[src/rtl/brick_serial_mac_if.sv]
// Operand/result handshake bundle for brick_serial_mac.
// master = operand feeder / result consumer side, slave = the MAC unit.
interface brick_serial_mac_if #(
  parameter int ACC_W    = 24,
  parameter int MAX_BITS = 8
);
  logic                in_valid;
  logic                in_ready;
  logic [MAX_BITS-1:0] x;
  logic [MAX_BITS-1:0] y;
  logic [1:0]          mode;
  logic                sx;
  logic                sy;
  logic                clear_acc;
  logic                out_valid;
  logic                out_ready;
  logic [ACC_W-1:0]    acc_out;
  logic                ovf;

  modport master (
    output in_valid, x, y, mode, sx, sy, clear_acc, out_ready,
    input  in_ready, out_valid, acc_out, ovf
  );

  modport slave (
    input  in_valid, x, y, mode, sx, sy, clear_acc, out_ready,
    output in_ready, out_valid, acc_out, ovf
  );
endinterface

[src/rtl/brick_serial_mac.sv]
// Precision-scalable serial MAC: one 2-bit brick product per cycle into a signed accumulator.
// Optional saturating accumulation when BRICK_MAC_SAT_EN is defined; wraps otherwise.
module brick_serial_mac #(
  parameter int ACC_W    = 24,
  parameter int MAX_BITS = 8
) (
  input logic               clock,
  input logic               reset,
  brick_serial_mac_if.slave bus
);

  // Wide enough to hold accumulator plus any shifted brick product without loss.
  localparam int WIDE = ACC_W + 16;

  typedef enum logic [1:0] {
    IDLE,
    MUL,
    DONE
  } state_t;

  state_t              state_q;
  logic [MAX_BITS-1:0] x_q;
  logic [MAX_BITS-1:0] y_q;
  logic                sx_q;
  logic                sy_q;
  logic [1:0]          n_last_q;
  logic [1:0]          i_q;
  logic [1:0]          j_q;
  logic [ACC_W-1:0]    acc_q;
  logic [ACC_W-1:0]    acc_out_q;
  logic                out_valid_q;
  logic                in_ready_q;
  logic                ovf_q;

  logic [1:0]          x_b;
  logic [1:0]          y_b;
  logic signed [2:0]   xs;
  logic signed [2:0]   ys;
  logic signed [5:0]   prod;
  logic [3:0]          sh;
  logic signed [WIDE-1:0] prod_w;
  logic signed [WIDE-1:0] acc_w;
  logic signed [WIDE-1:0] sum_w;
  logic [ACC_W-1:0]    acc_next;
  logic                sat;
  logic [1:0]          n_last_in;

  always_comb begin
    case (bus.mode)
      2'b00:   n_last_in = 2'd0;
      2'b01:   n_last_in = 2'd1;
      default: n_last_in = 2'd3;
    endcase
  end

  // Only the top brick of each operand carries the sign; lower bricks are magnitudes.
  always_comb begin
    x_b    = 2'(x_q >> {i_q, 1'b0});
    y_b    = 2'(y_q >> {j_q, 1'b0});
    xs     = {sx_q & (i_q == n_last_q) & x_b[1], x_b};
    ys     = {sy_q & (j_q == n_last_q) & y_b[1], y_b};
    prod   = xs * ys;
    sh     = {1'b0, i_q, 1'b0} + {1'b0, j_q, 1'b0};
    prod_w = {{(WIDE-6){prod[5]}}, prod} <<< sh;
    acc_w  = {{(WIDE-ACC_W){acc_q[ACC_W-1]}}, acc_q};
    sum_w  = acc_w + prod_w;
  end

`ifdef BRICK_MAC_SAT_EN
  always_comb begin
    acc_next = sum_w[ACC_W-1:0];
    sat      = 1'b0;
    if (!sum_w[WIDE-1] && (sum_w[WIDE-2:ACC_W-1] != '0)) begin
      acc_next = {1'b0, {(ACC_W-1){1'b1}}};
      sat      = 1'b1;
    end else if (sum_w[WIDE-1] && (sum_w[WIDE-2:ACC_W-1] != '1)) begin
      acc_next = {1'b1, {(ACC_W-1){1'b0}}};
      sat      = 1'b1;
    end
  end
`else
  logic unused_hi;
  assign unused_hi = ^sum_w[WIDE-1:ACC_W];
  always_comb begin
    acc_next = sum_w[ACC_W-1:0];
    sat      = 1'b0;
  end
`endif

  always_ff @(posedge clock) begin
    if (reset) begin
      state_q     <= IDLE;
      x_q         <= '0;
      y_q         <= '0;
      sx_q        <= 1'b0;
      sy_q        <= 1'b0;
      n_last_q    <= '0;
      i_q         <= '0;
      j_q         <= '0;
      acc_q       <= '0;
      acc_out_q   <= '0;
      out_valid_q <= 1'b0;
      in_ready_q  <= 1'b1;
      ovf_q       <= 1'b0;
    end else begin
      case (state_q)
        IDLE: begin
          if (bus.in_valid) begin
            x_q        <= bus.x;
            y_q        <= bus.y;
            sx_q       <= bus.sx;
            sy_q       <= bus.sy;
            n_last_q   <= n_last_in;
            i_q        <= '0;
            j_q        <= '0;
            in_ready_q <= 1'b0;
            state_q    <= MUL;
            if (bus.clear_acc) begin
              acc_q     <= '0;
              acc_out_q <= '0;
              ovf_q     <= 1'b0;
            end
          end
        end
        MUL: begin
          acc_q <= acc_next;
          if (sat) ovf_q <= 1'b1;
          if (j_q == n_last_q) begin
            j_q <= '0;
            if (i_q == n_last_q) begin
              acc_out_q   <= acc_next;
              out_valid_q <= 1'b1;
              state_q     <= DONE;
            end else begin
              i_q <= i_q + 2'd1;
            end
          end else begin
            j_q <= j_q + 2'd1;
          end
        end
        DONE: begin
          if (bus.out_ready) begin
            out_valid_q <= 1'b0;
            in_ready_q  <= 1'b1;
            state_q     <= IDLE;
          end
        end
        default: state_q <= IDLE;
      endcase
    end
  end

  assign bus.in_ready  = in_ready_q;
  assign bus.out_valid = out_valid_q;
  assign bus.acc_out   = acc_out_q;
  assign bus.ovf       = ovf_q;

endmodule
[src/flat_wrapper.sv]
// flat-port wrapper written by rule: the top's interface ports become plain ports
module brick_serial_mac_flat 
#(
  parameter int ACC_W    = 24,
  parameter int MAX_BITS = 8
)
  (clock, reset, bus_in_valid, bus_x, bus_y, bus_mode, bus_sx, bus_sy, bus_clear_acc, bus_out_ready, bus_in_ready, bus_out_valid, bus_acc_out, bus_ovf);
  brick_serial_mac_if #(.ACC_W(ACC_W), .MAX_BITS(MAX_BITS)) bus_i ();
  input logic clock;
  input logic reset;
  input wire logic [$bits(bus_i.in_valid)-1:0] bus_in_valid;
  input wire logic [$bits(bus_i.x)-1:0] bus_x;
  input wire logic [$bits(bus_i.y)-1:0] bus_y;
  input wire logic [$bits(bus_i.mode)-1:0] bus_mode;
  input wire logic [$bits(bus_i.sx)-1:0] bus_sx;
  input wire logic [$bits(bus_i.sy)-1:0] bus_sy;
  input wire logic [$bits(bus_i.clear_acc)-1:0] bus_clear_acc;
  input wire logic [$bits(bus_i.out_ready)-1:0] bus_out_ready;
  output wire logic [$bits(bus_i.in_ready)-1:0] bus_in_ready;
  output wire logic [$bits(bus_i.out_valid)-1:0] bus_out_valid;
  output wire logic [$bits(bus_i.acc_out)-1:0] bus_acc_out;
  output wire logic [$bits(bus_i.ovf)-1:0] bus_ovf;
  assign bus_i.in_valid = bus_in_valid;
  assign bus_i.x = bus_x;
  assign bus_i.y = bus_y;
  assign bus_i.mode = bus_mode;
  assign bus_i.sx = bus_sx;
  assign bus_i.sy = bus_sy;
  assign bus_i.clear_acc = bus_clear_acc;
  assign bus_i.out_ready = bus_out_ready;
  assign bus_in_ready = bus_i.in_ready;
  assign bus_out_valid = bus_i.out_valid;
  assign bus_acc_out = bus_i.acc_out;
  assign bus_ovf = bus_i.ovf;
  brick_serial_mac #(.ACC_W(ACC_W), .MAX_BITS(MAX_BITS)) u_core (.clock(clock), .reset(reset), .bus(bus_i));
endmodule
[config.mk]
export PLATFORM = ihp-sg13g2
export DESIGN_NAME = brick_serial_mac_flat
export DESIGN_NICKNAME = d
export VERILOG_FILES = /design/src/rtl/brick_serial_mac_if.sv /design/src/rtl/brick_serial_mac.sv /design/src/flat_wrapper.sv
export SDC_FILE = /design/constraint.sdc
export NUM_CORES = 1
export LEC_CHECK = 0
export BUFFER_PORTS_ARGS = -buffer_cell sg13g2_buf_2
export CORE_MARGIN = 20
export CORE_UTILIZATION = 45
export CTS_BUF_LIST = sg13g2_buf_16
export DETAILED_ROUTE_END_ITERATION = 16
export PLACE_DENSITY = 0.66
export SKIP_LAST_GASP = 1
export SLEW_MARGIN = 30
export SYNTH_ARGS = -nofsm -noshare
export SYNTH_HDL_FRONTEND = slang
export SYNTH_SLANG_ARGS = --single-unit
export TNS_END_PERCENT = 10
[constraint.sdc]
create_clock -name clock -period 2.7 [get_ports clock]
set_input_delay 0.405 -clock clock [delete_from_list [all_inputs] [get_ports clock]]
set_output_delay 0.405 -clock clock [all_outputs]
set_load 0.01 [all_outputs]
# Word level (Yosys, flattened, before mapping)
# Cells that the tools add are included.
# classes
n_mux,25
bitwise_logic,4
eq_ne,11
n_div,0
reduce_logical,13
shift,3
add_sub_neg,4
n_lt_le_gt_ge,0
multipliers,1
# op_table
cell,n
$mux W24,4
$pmux W24 S2,2
$sshl A40 B4 Y24,1
$add A24 B24 Y24,1
$mux W2,8
$shr A8 B3 Y2,2
$pmux W2 S2,3
$reduce_and A4 Y1,3
$ne A2 B2 Y1 const B,4
$mul A3 B3 Y6,1
$pmux W2 S3,1
$reduce_and A3 Y1,2
$reduce_bool A2 Y1,3
$mux W1,5
$reduce_and A5 Y1,1
$add A2 B1 Y2 const B,2
$add A3 B3 Y4,1
$and A1 B1 Y1,4
$eq A2 B1 Y1 const B,2
$eq A2 B2 Y1,2
$logic_not A2 Y1,2
$ne A2 B1 Y1 const B,2
$pmux W1 S2,2
$reduce_and A2 Y1,2
$eq A2 B2 Y1 const B,1
# totals
regBits,76
output_inout_bits,27
inputBits,25
latch_bits,0
mem_count,0
ramBits,0
rom_bits,0
elab_cells,73

# Longest topological paths before layout
# Gate-level depths: netlist of the first run.
# depth
word_depth,9
mapped_depth,20
ltp_nobuf,15

# Least setup slack after synthesis of the first run
# No wires, ideal clock.
# synth_timing
kind,register to register
from,reg u_core.j_q[0]
to,reg u_core.acc_q[17]
slack_ns,-0.132
stages_incl_launch_ff,19
synth_period_minus_slack_ns,2.832
t_required_ns,2.581
path_buffers,3
arrival_time_ns,2.713
setup_time_ns,0.119
cell_sequence,dfrbpq_1 > buf_16 > and2_2 > buf_8 > xnor2_1 > xor2_1 > nand2_2 > nor3_2 > a221oi_1 > o21ai_1 > and3_1 > o21ai_1 > a221oi_1 > nor2_2 > o21ai_1 > buf_4 > mux2_2 > a21o_1 > a21o_1
# synth_via
elab_chain_cells,7
elab_cells_between_ends,9
classes_between,add/sub (2); mul (1); eq/ne (1); shift (2); mux (1); bitwise (2)
# synth_lines
item,line,rtl
start: declaration,brick_serial_mac.sv:28,logic [1:0] j_q;
start signal: assignment,brick_serial_mac.sv:138,j_q <= j_q + 2'd1;
$eq A2 B2 Y1,brick_serial_mac.sv:61,"ys = {sy_q & (j_q == n_last_q) & y_b[1], y_b};"
$and A1 B1 Y1 (2 in series),brick_serial_mac.sv:61,
$mul A3 B3 Y6,brick_serial_mac.sv:62,prod = xs * ys;
$sshl A40 B4 Y24 (*),brick_serial_mac.sv:64,"prod_w = {{(WIDE-6){prod[5]}}, prod} <<< sh;"
$add A24 B24 Y24 (*),brick_serial_mac.sv:66,sum_w = acc_w + prod_w;
$pmux W24 S2 (*),brick_serial_mac.sv:106,case (state_q)
end signal: assignment,brick_serial_mac.sv:126,acc_q <= acc_next;
end: declaration,brick_serial_mac.sv:29,logic [ACC_W-1:0] acc_q;
# Every way passes the cells marked *; elsewhere a longest branch is shown, timed or not.
# A chain may end at the register's enable or synchronous reset.

# Worst setup path after layout of the first run
# layout_timing
from,reg u_core.i_q[0]
to,"reg u_core.acc_out_q[17], in the netlist u_core.bus.acc_out[17]"
# layout_via
elab_chain_cells,9
elab_cells_between_ends,13
classes_between,add/sub (2); mul (1); eq/ne (2); shift (2); mux (3); bitwise (2); reduce/logical (1)
# layout_lines
item,line,rtl
start: declaration,brick_serial_mac.sv:27,logic [1:0] i_q;
start signal: assignment,brick_serial_mac.sv:135,i_q <= i_q + 2'd1;
$eq A2 B2 Y1,"brick_serial_mac.sv:60, brick_serial_mac.sv:130",
$and A1 B1 Y1 (2 in series),brick_serial_mac.sv:60,"xs = {sx_q & (i_q == n_last_q) & x_b[1], x_b};"
$mul A3 B3 Y6,brick_serial_mac.sv:62,
$sshl A40 B4 Y24,brick_serial_mac.sv:64,
$add A24 B24 Y24,brick_serial_mac.sv:66,
$mux W24,brick_serial_mac.sv:130,if (i_q == n_last_q) begin
$mux W24,brick_serial_mac.sv:128,if (j_q == n_last_q) begin
$pmux W24 S2,brick_serial_mac.sv:106,
end signal: assignment,brick_serial_mac.sv:131,acc_out_q <= acc_next;
end: declaration,brick_serial_mac.sv:30,logic [ACC_W-1:0] acc_out_q;
# Parallel ways exist; a longest one is shown, timed or not. The select of a mux whose other input is x is not followed.

==> results of run 1 <==
[cell usage in the layout, fill, tap and decap left out, drive strengths merged, types with 13 or more instances in the layout]
| cell type | n |
|---|---|
| buf | 219 |
| nand2 | 109 |
| nor2 | 78 |
| tiehi | 76 |
| dfrbpq | 76 |
| a21oi | 75 |
| o21ai | 67 |
| xnor2 | 39 |
| inv | 37 |
| nor3 | 27 |
| nand3 | 23 |
| and2 | 21 |
| a21o | 20 |
| mux2 | 13 |
[stage by stage]
step	area, um2	total power, mW	setup slack (ps)	setup TNS [ps]	hold WS, ps
after floorplan	10500	1.82	-101	-494	277
after global placement	11500	1.92	-46.0	-273	272
after detailed placement	11500	1.93	-106	-1570	278
after CTS	12500	3.26	-24.7	-141	286
after global routing	12600	3.36	-230	-5490	304
final	12600	3.25	-65.0	-645	283
[critical path: stages, from the launching register on]
cell and delay (ps):
dfrbpq_2 210, mux4_1 340, buf_1 110, nand2b_1 120
nor2_2 80, a221oi_1 70, buf_8 110, mux2_1 120
mux2_1 140, o21ai_1 130, or2_1 120, o21ai_1 80
a221oi_1 230, nor2_2 90, o21ai_1 100, buf_2 130
mux2_2 210, xor2_1 100, o21ai_1 100
[worst min path at each step]
stage	from	to	cells after the start
floorplan	u_core.x_q[2]	u_core.x_q[2]	2
global route	u_core.bus.acc_out[22]	u_core.bus.acc_out[22]	2
CTS	u_core.bus.acc_out[23]	u_core.bus.acc_out[23]	2
finish	u_core.bus.acc_out[23]	u_core.bus.acc_out[23]	2
detailed placement	u_core.bus.acc_out[23]	u_core.bus.acc_out[23]	2
global placement	u_core.bus.acc_out[21]	u_core.bus.acc_out[21]	2
[what timing repair did]
action	CTS	global route
endpoints found under the hold margin	0	0
setup buffers	13	11
setup endpoints to repair	27	33
gates cloned	0	0
gates resized for setup	7	11
pin swaps	19	23
[state kept, by name, summed over array words and instances (netlist names)]
name / cells
u_core.acc_q: 24
u_core.bus.acc_out: 24
u_core.x_q: 8
u_core.y_q: 8
u_core.i_q: 2
u_core.j_q: 2
u_core.n_last_q: 2
u_core.state_q: 2
u_core.bus.in_ready: 1
u_core.bus.out_valid: 1
u_core.sx_q: 1
u_core.sy_q: 1
[power by group]
part	total (mW)	internal, mW	switching (mW)
clock network	1.32	0.923	0.398
registers	1.59	1.57	0.0184
logic	0.339	0.132	0.208
total	3.25	2.63	0.624
[metal layers]
metal	global-route usage, %	vias to the layer above	part of all wire, %
Metal1	-	2943	-
Metal3	13.1	140	45
Metal2	19.7	2457	52
Metal5	0	-	0
Metal4	0	0	3.2
[area by class of cell]
| cell class | instances | area (um2) | share of cell area (%) |
|---|---|---|---|
| clock buffers | 17 | 771 | 6.11 |
| tie cells | 77 | 559 | 4.43 |
| clock inverters | 15 | 81.6 | 0.647 |
| repair buffers | 202 | 1690 | 13.4 |
| flip-flops and latches | 76 | 3730 | 29.5 |
| inverters | 22 | 122 | 0.964 |
| multi-input cells | 565 | 5660 | 44.9 |
[kinds of logic after synthesis]
logic type,after synthesis
XOR/XNOR,49
multiplexers,18
buffers and inverters,76
AND/OR/NAND/NOR,315
flip-flops,76
AO/OA/AOI/OAI,183
other,2
==> key figures, run 1 <==
Setup path
  – Required @ worst endpoint: 2760 ps
  – Worst-path maximum fanout: 7
  – CP Data Arrival Time: 2830 ps
  – Crit end category: flop
  – Reg-to-Reg End: u_core.bus.acc_out[17]
  – Reg2reg start: u_core.i_q[0]
  – Startpoint Class: flop
  – CP endpoint: u_core.bus.acc_out[17]
  – Crit Path Class: reg2reg
  – Reg2Reg Depth: 18
  – Worst R2R Setup Slack: -70 ps
  – Crit path launch: u_core.i_q[0]

Status
  – Status: finished, violations left
  – Failing checks: max-fanout violations, negative setup slack

Die
  – Die W: 189 um
  – Die height: 189 um
  – Tapcells: 0
  – Die area: 35700 um2
  – # IOs: 52
  – Core Area: 21300 um2
  – Initial core utilization: 46.9%
  – Rows: 38

Placement
  – HPWL after detailed placement: 16.9 mm
  – Inst Count DP: 919
  – Port bufs: 50
  – RePlAce Congestion: 0.520

Worst hold path
  – Hold Crit Class: reg2reg

Global route
  – GRT Util Overall: 8.01%
  – Global-route wire length before repair: 34.1 mm
  – GRT overflow: 0
  – Largest net degree at the start of global routing: 17
  – Vias in the first global route: 5638
  – Initial antenna violation count: 0

Synth
  – Compound-cell area share of the yosys netlist: 18.2%
  – Post-synthesis mux area share: 4.34%
  – Yosys reg bits: 76
  – Top post-synthesis cells by count: nand2_1, nor2_1, dfrbpq_1
  – Most frequent cell after synthesis: nand2_1
  – Area fraction of the dominant cell type after synthesis: 37.3%
  – Yosys top cell by area: dfrbpq_1
  – Synth Area per Inst: 13.9 um2
  – Ys Warns: 1
  – Post-synthesis sequential area ratio: 37.3%
  – XOR/XNOR share of the synthesized area: 7.12%
  – Top cells by area, synth: dfrbpq_1, nand2_1, a21oi_1
  – Synth Cell Area: 9980 um2
  – Yosys cell types: 39
  – Post-synthesis instance total: 719
  – Synth Flop Type: dfrbpq_1
  – Largest family of logic cells by synthesized area: simple AND/OR/NAND/NOR gates
  – Post-synthesis simple-gate area fraction: 26.5%

Drt
  – Routed WL: 21.1 mm
  – Wl on Metal2: 10.9 mm
  – Vias per cell: 5.69
  – Via count: 5540
  – DRT Pass-1 Iters: 5
  – Metal4 routed wirelength: 667 um
  – Routed wl Metal3: 9.56 mm
  – DRC viols: 0
  – ANT nets after route: 0
  – DRT iter0 DRCs: 283
  – DR WL/cell: 21.7 um

Layout
  – End-of-flow core utilization: 59.2%
  – Fraction of layout cells with a size suffix above 1: 11.9%
  – Final Net Count: 986
  – Filler cells: 1215
  – Synth-to-Final Area Change: 26.4%
  – Post-route insts no fill: 974
  – ANT cells: 0

Timing
  – Fin. max-slew vios: 0
  – Slew of the pin with the lowest slew margin: 427 ps
  – Fin crit period: 2770 ps
  – RSZ-0062 raised after global routing: yes
  – Setup violators final: 19
  – Clock skew: 8.49 ps
  – Fmax: 362 MHz
  – Rel. slew slack: 83.0%
  – Post-route clock period utilization: 102%
  – Max-fanout violation count: 1
  – Final Hold Vio Count: 0
  – Setup ws final: -65.0 ps

Clock network
  – # hold bufs at CTS: 0
  – Root buffer cell: buf_16
  – Worst-skew pair later-pin latency: 220 ps
  – Num CTS Buffers: 17
  – H-Tree Depth: 4
  – CTS tree: built
  – Clock-pin slew on the worst setup and hold paths: 20 ps
  – # clock sinks: 76
  – Clock buffer depth: 2

Power and ir drop
  – Peak supply drop: 0.00707 V
  – Pwr/cell area: 258 nW/um2
  – Static leakage: 600 nW

Flow run
  – Max-Cap Viols: 0
(Power assumes the default switching activity.)
==> run 2, diff against run 1 <==
--- a/config.mk
+++ b/config.mk
@@ -6,11 +6,11 @@
 export NUM_CORES = 1
 export LEC_CHECK = 0
 export BUFFER_PORTS_ARGS = -buffer_cell sg13g2_buf_2
-export CORE_MARGIN = 20
+export CORE_MARGIN = 35
 export CORE_UTILIZATION = 45
 export CTS_BUF_LIST = sg13g2_buf_16
 export DETAILED_ROUTE_END_ITERATION = 16
-export PLACE_DENSITY = 0.66
+export PLACE_DENSITY_LB_ADDON = 0.05
 export SKIP_LAST_GASP = 1
 export SLEW_MARGIN = 30
 export SYNTH_ARGS = -nofsm -noshare
==> key figures, run 2 (synthesis results as in run 1) <==
Clock network
  – # hold bufs at CTS: 0 (unchanged)
  – Worst-skew pair later-pin latency: 220 ps (about the same)
  – CTS tree: built (unchanged)
  – Clock buffer depth: 2 (unchanged)
  – H-Tree Depth: 4 (unchanged)
  – Root buffer cell: buf_16 (unchanged)
  – # clock sinks: 76 (unchanged)
  – Clock-pin slew on the worst setup and hold paths: 20 ps (about the same)
  – Num CTS Buffers: 17 (unchanged)

Layout
  – Filler cells: 1224 (was 1215)
  – Register area: 3730 um2 (about the same)
  – Post-route insts no fill: 996 (was 974)
  – Final Net Count: 1009 (was 986)
  – Synth-to-Final Area Change: 28.2% (was 26.4%)
  – ANT cells: 0 (unchanged)
  – Fraction of layout cells with a size suffix above 1: 12.6% (was 11.9%)
  – Most common cell after layout, fill and taps aside: buf_1 (unchanged)
  – Multi-input gate area: 5680 um2 (was 5660 um2)
  – Commonest cells after routing, fill and taps aside: buf_1, nand2_1, tiehi, nor2_1, dfrbpq_1 (unchanged)

Timing
  – Slew of the pin with the lowest slew margin: 438 ps (was 427 ps)
  – Post-route setup TNS: -670 ps (was -645 ps)
  – Fin. max-slew vios: 0 (unchanged)
  – Final hold slack: 278 ps (was 283 ps)
  – Rel. slew slack: 82.5% (was 83.0%)
  – Setup violators final: 24 (was 19)
  – Post-route clock period utilization: 103% (was 102%)
  – RSZ-0062 raised after global routing: yes (unchanged)
  – Fmax: 361 MHz (was 362 MHz)
  – Fin crit period: 2770 ps (about the same)
  – Clock skew: 10.4 ps (was 8.49 ps)
  – Max-fanout violation count: 1 (unchanged)
  – Final Hold Vio Count: 0 (unchanged)
  – Setup ws final: -68.4 ps (was -65.0 ps)

Global route
  – GRT overflow: 0 (unchanged)
  – Vias in the first global route: 5675 (was 5638)
  – GRT Util Overall: 6.13% (was 8.01%)
  – Initial antenna violation count: 0 (unchanged)
  – Global-route wire length before repair: 35.0 mm (was 34.1 mm)
  – Largest net degree at the start of global routing: 17 (unchanged)

Setup path
  – Crit end category: flop (unchanged)
  – Required @ worst endpoint: 2800 ps (was 2760 ps)
  – CP Data Arrival Time: 2870 ps (was 2830 ps)
  – Startpoint Class: flop (unchanged)
  – Reg2Reg Depth: 19 (was 18)
  – Crit Path Class: reg2reg (unchanged)
  – Worst-path maximum fanout: 7 (unchanged)

Placement
  – HPWL after detailed placement: 17.5 mm (was 16.9 mm)
  – Port bufs: 50 (unchanged)
  – Inst Count DP: 938 (was 919)
  – RePlAce Congestion: 0.487 (was 0.520)

Worst hold path
  – Hold Path Stages: 2 (unchanged)
  – Hold Crit Class: reg2reg (unchanged)

Die
  – Tapcells: 0 (unchanged)
  – Initial core utilization: 46.7% (was 46.9%)
  – Rows: 38 (unchanged)
  – Die area: 47900 um2 (was 35700 um2)
  – Die W: 219 um (was 189 um)
  – # IOs: 52 (unchanged)
  – Die height: 219 um (was 189 um)
  – Core Area: 21400 um2 (was 21300 um2)

Drt
  – Wl on Metal2: 10.8 mm (was 10.9 mm)
  – DR WL/cell: 21.9 um (was 21.7 um)
  – DRC viols: 0 (unchanged)
  – Vias per cell: 5.59 (was 5.69)
  – Metal4 routed wirelength: 860 um (was 667 um)
  – DRT iter0 DRCs: 267 (was 283)
  – Via count: 5568 (was 5540)
  – ANT nets after route: 0 (unchanged)
  – Routed WL: 21.8 mm (was 21.1 mm)
  – DRT Pass-1 Iters: 4 (was 5)
  – Routed wl Metal3: 10.2 mm (was 9.56 mm)

Power and ir drop
  – Pwr/cell area: 254 nW/um2 (was 258 nW/um2)
  – Switching pwr: 625 uW (was 624 uW)
  – Share of total power in sequential cells: 48.9% (about the same)
  – Combinational power share: 10.6% (was 10.4%)
  – Switching Fraction: 19.2% (about the same)
  – Static leakage: 592 nW (was 600 nW)
  – Peak supply drop: 0.00723 V (was 0.00707 V)
  – Int Pwr: 2.63 mW (about the same)
  – Clock power frac: 40.5% (was 40.6%)

Flow run
  – Max-Cap Viols: 0 (unchanged)

Status
  – Failing checks: max-fanout violations, negative setup slack (unchanged)
  – Status: finished, violations left (unchanged)
[run 2: metrics by stage]
step / power (mW) / cell area [um2] / utilization, % / setup slack, ps
6_report: 3.25 / 12800 / 59.9 / -68.4
5_1_grt: 3.37 / 12800 / 59.9 / -302
4_1_cts: 3.28 / 12700 / 59.3 / -25.9
3_5_place_dp: 1.93 / 11600 / 54.5 / -84.6
3_3_place_gp: 1.92 / 11600 / 54.5 / -81.8
2_1_floorplan: 1.82 / 10500 / - / -101
[run 2: repair_timing]
| item | 4_1_cts | 5_1_grt |
|---|---|---|
| setup buffers | 18 | 9 |
| pin swaps | 21 | 17 |
| setup endpoints to repair | 31 | 32 |
| gates resized for setup | 12 | 13 |
[run 2: metal layers]
layer   GRT usage [%]  vias to the layer above  share of wire, %
Metal1              -                     2984                 -
Metal2           14.1                     2435                49
Metal3           10.6                      149                47
Metal4          0.179                        0               3.9
Metal5              0                        -                 0
[run 2: path summary, 6_finish.rpt]
path | start | end | slack (ps)
max | u_core.j_q[0] | u_core.acc_q[13] | -70
min | u_core.bus.acc_out[21] | u_core.bus.acc_out[21] | 280
max reg2reg | u_core.j_q[0] | u_core.acc_q[13] | -70
min reg2reg | u_core.bus.acc_out[21] | u_core.bus.acc_out[21] | 280
[run 2: layout make-up]
| class | instances | area share, % |
|---|---|---|
| clock inverters | 14 | 0.595 |
| flip-flops and latches | 76 | 29.1 |
| repair buffers | 225 | 14.6 |
| tie cells | 77 | 4.37 |
| inverters | 22 | 0.964 |
| clock buffers | 17 | 6.03 |
| multi-input cells | 565 | 44.3 |
[run 2: critical path, cell delays in order (launching register included)]
cell and delay, ps:
dfrbpq_2 230, mux4_1 320, buf_1 110, and2_1 80, a221oi_1 190, buf_2 170, a21oi_1 70, a221oi_1 220
nor2_1 90, or2_1 130, o21ai_1 110, a221oi_1 110, buf_2 110, buf_4 80, nor3_2 80, o21ai_1 100
buf_2 100, xnor2_1 120, o21ai_1 100, a21o_1 110
[run 2: power by group through the flow]
| stage | registers [mW] | clock network (mW) | logic (mW) |
|---|---|---|---|
| final | 1.59 | 1.32 | 0.346 |
| after global routing | 1.59 | 1.39 | 0.384 |
| after CTS | 1.59 | 1.35 | 0.338 |
| after detailed placement | 1.60 | 0 | 0.327 |
| after global placement | 1.60 | 0 | 0.321 |
| after floorplan | 1.60 | 0 | 0.224 |
==> run 3, diff against run 2 <==
--- a/config.mk
+++ b/config.mk
@@ -11,6 +11,7 @@
 export CTS_BUF_LIST = sg13g2_buf_16
 export DETAILED_ROUTE_END_ITERATION = 16
 export PLACE_DENSITY_LB_ADDON = 0.05
+export RECOVER_POWER = 25
 export SKIP_LAST_GASP = 1
 export SLEW_MARGIN = 30
 export SYNTH_ARGS = -nofsm -noshare
==> key figures, run 3 (synthesis results as in run 1) <==
Status
  – Status: finished, violations left (unchanged)
  – Failing checks: max-fanout violations, negative setup slack (unchanged)

Placement
  – DP Worst Slack: -84.6 ps (unchanged)
  – Area post-placement: 11600 um2 (unchanged)
  – RePlAce Congestion: 0.487 (unchanged)
  – HPWL after detailed placement: 17.5 mm (unchanged)
  – Port bufs: 50 (unchanged)

Power and ir drop
  – Int Pwr: 2.63 mW (about the same)
  – Clock power frac: 40.5% (about the same)
  – Peak supply drop: 0.00723 V (about the same)
  – Switching Fraction: 19.2% (about the same)
  – Share of total power in sequential cells: 48.9% (about the same)
  – Static leakage: 591 nW (was 592 nW)
  – Pwr/cell area: 255 nW/um2 (was 254 nW/um2)
  – Switching pwr: 626 uW (was 625 uW)
  – Combinational power share: 10.6% (about the same)

Timing
  – Clock skew: 9.88 ps (was 10.4 ps)
  – Post-route clock period utilization: 102% (was 103%)
  – Fin crit period: 2760 ps (was 2770 ps)
  – Final Hold Vio Count: 0 (unchanged)
  – Fmax: 362 MHz (was 361 MHz)
  – Rel. slew slack: 82.1% (was 82.5%)
  – Setup violators final: 24 (unchanged)
  – Final hold slack: 277 ps (was 278 ps)
  – Max-fanout violation count: 1 (unchanged)
  – Setup ws final: -63.5 ps (was -68.4 ps)
  – RSZ-0062 raised after global routing: yes (unchanged)
  – Fin. max-slew vios: 0 (unchanged)
  – Slew of the pin with the lowest slew margin: 448 ps (was 438 ps)

Drt
  – DRT Pass-1 Iters: 4 (unchanged)
  – ANT nets after route: 0 (unchanged)
  – DRT iter0 DRCs: 251 (was 267)
  – Vias per cell: 5.58 (was 5.59)
  – Via count: 5557 (was 5568)
  – DR WL/cell: 21.9 um (about the same)
  – Routed WL: 21.9 mm (was 21.8 mm)
  – DRC viols: 0 (unchanged)

Setup path
  – Required @ worst endpoint: 2800 ps (about the same)
  – Startpoint Class: flop (unchanged)
  – CP Data Arrival Time: 2860 ps (was 2870 ps)
  – Crit path launch: u_core.j_q[0] (unchanged)
  – Slowest CP cell: mux4_1 (unchanged)
  – Worst path cell trace: mux4_1 -> buf_1 -> and2_1 -> a221oi_1 -> buf_2 -> a21oi_1 -> a221oi_1 -> nor2_1 -> or2_1 -> o21ai_1 -> a221oi_1 -> buf_2 -> buf_4 -> nor3_2 -> o21ai_1 -> buf_2 -> xnor2_1 -> o21ai_1 -> a21o_1 (unchanged)
  – Max incr delay on CP: 320 ps (about the same)
  – Reg2reg start: u_core.j_q[0] (unchanged)
  – Crit Path Class: reg2reg (unchanged)
  – Worst Path Buf+Inv: 5 (unchanged)
  – Worst-path maximum fanout: 7 (unchanged)
  – Largest delay share family, worst path: compound AO/OA/AOI/OAI gates (unchanged)
  – Crit end category: flop (unchanged)

Layout
  – ANT cells: 0 (unchanged)
  – Fraction of layout cells with a size suffix above 1: 10.8% (was 12.6%)
  – Synth-to-Final Area Change: 27.9% (was 28.2%)
  – Commonest cells after routing, fill and taps aside: buf_1, nand2_1, tiehi, nor2_1, dfrbpq_1 (unchanged)
  – Final Instance Area: 12800 um2 (about the same)
  – Most common cell after layout, fill and taps aside: buf_1 (unchanged)
  – Final Net Count: 1009 (unchanged)

Die
  – Rows: 38 (unchanged)
  – Core Area: 21400 um2 (unchanged)
  – Die area: 47900 um2 (unchanged)
  – Die height: 219 um (unchanged)
  – Tapcells: 0 (unchanged)
  – # IOs: 52 (unchanged)
  – Die W: 219 um (unchanged)
  – Initial core utilization: 46.7% (unchanged)

Worst hold path
  – Hold Crit Class: reg2reg (unchanged)
  – Hold path start: u_core.bus.acc_out[22] (was u_core.bus.acc_out[21])

Global route
  – Vias in the first global route: 5675 (unchanged)
  – Global-route wire length before repair: 35.0 mm (unchanged)
  – Initial antenna violation count: 0 (unchanged)
  – Largest net degree at the start of global routing: 17 (unchanged)
  – GRT overflow: 0 (unchanged)
  – GRT Util Overall: 6.13% (unchanged)

Clock network
  – H-Tree Depth: 4 (unchanged)
  – Root buffer cell: buf_16 (unchanged)
  – # hold bufs at CTS: 0 (unchanged)
  – Clock buffer depth: 2 (unchanged)
  – Worst-skew pair later-pin latency: 220 ps (about the same)
  – Num CTS Buffers: 17 (unchanged)
  – Clock-pin slew on the worst setup and hold paths: 20 ps (about the same)
  – CTS tree: built (unchanged)
  – # clock sinks: 76 (unchanged)

Flow run
  – Max-Cap Viols: 0 (unchanged)
## run 3: changes by cell type in the layout (fill, tap and decap cells not counted)
| cell | delta |
|---|---|
| buf_1 | +17 |
| buf_2 | -17 |
## run 3: worst min-delay path: stages (launching register included)
cell      delay (ps)
dfrbpq_1         170
nand2_1           40
o21ai_1           40
## run 3: layout make-up
type / instances / area (um2)
clock buffer: 17 / 771
clock inverter: 14 / 76.2
fill: 1230 / 8610
inverter: 22 / 123
multi-input combinational: 565 / 5680
sequential: 76 / 3730
tie: 77 / 559
timing repair buffer: 225 / 1830
## run 3: per-layer routing
metal   wire (um)  global-route usage, %
Metal2      10800                   14.1
Metal3      10200                   10.6
Metal4        819                  0.179
Metal5          0                      0
## run 3: timing repair
item                       CTS  global route
setup buffers               18             9
resized for setup           12            13
setup endpoints to repair   31            32
gates cloned                 0             0
pin swaps                   21            17
## run 3: power groups by stage
stage                     clock (mW)  sequential [mW]  combinational [mW]
after global placement             0             1.60               0.321
final                           1.32             1.59               0.346
after detailed placement           0             1.60               0.327
after global routing            1.39             1.59               0.384
after CTS                       1.35             1.59               0.338
after floorplan                    0             1.60               0.224
## run 3: final timing paths
check,slack (ps),cells after the start,to
min,280,2,u_core.bus.acc_out[22]
max,-60,19,u_core.acc_q[13]
max reg2reg,-60,19,u_core.acc_q[13]
min reg2reg,280,2,u_core.bus.acc_out[22]
## run 3: stage by stage
step                utilization [%]  instances  setup TNS, ps  power [mW]
detailed placement             54.5        938          -1090        1.93
CTS                            59.3        987          -93.1        3.28
finish                         59.7        996           -601        3.26
global placement               54.5        938           -829        1.92
floorplan                         -        794           -494        1.82
global route                   59.7        996          -8440        3.37
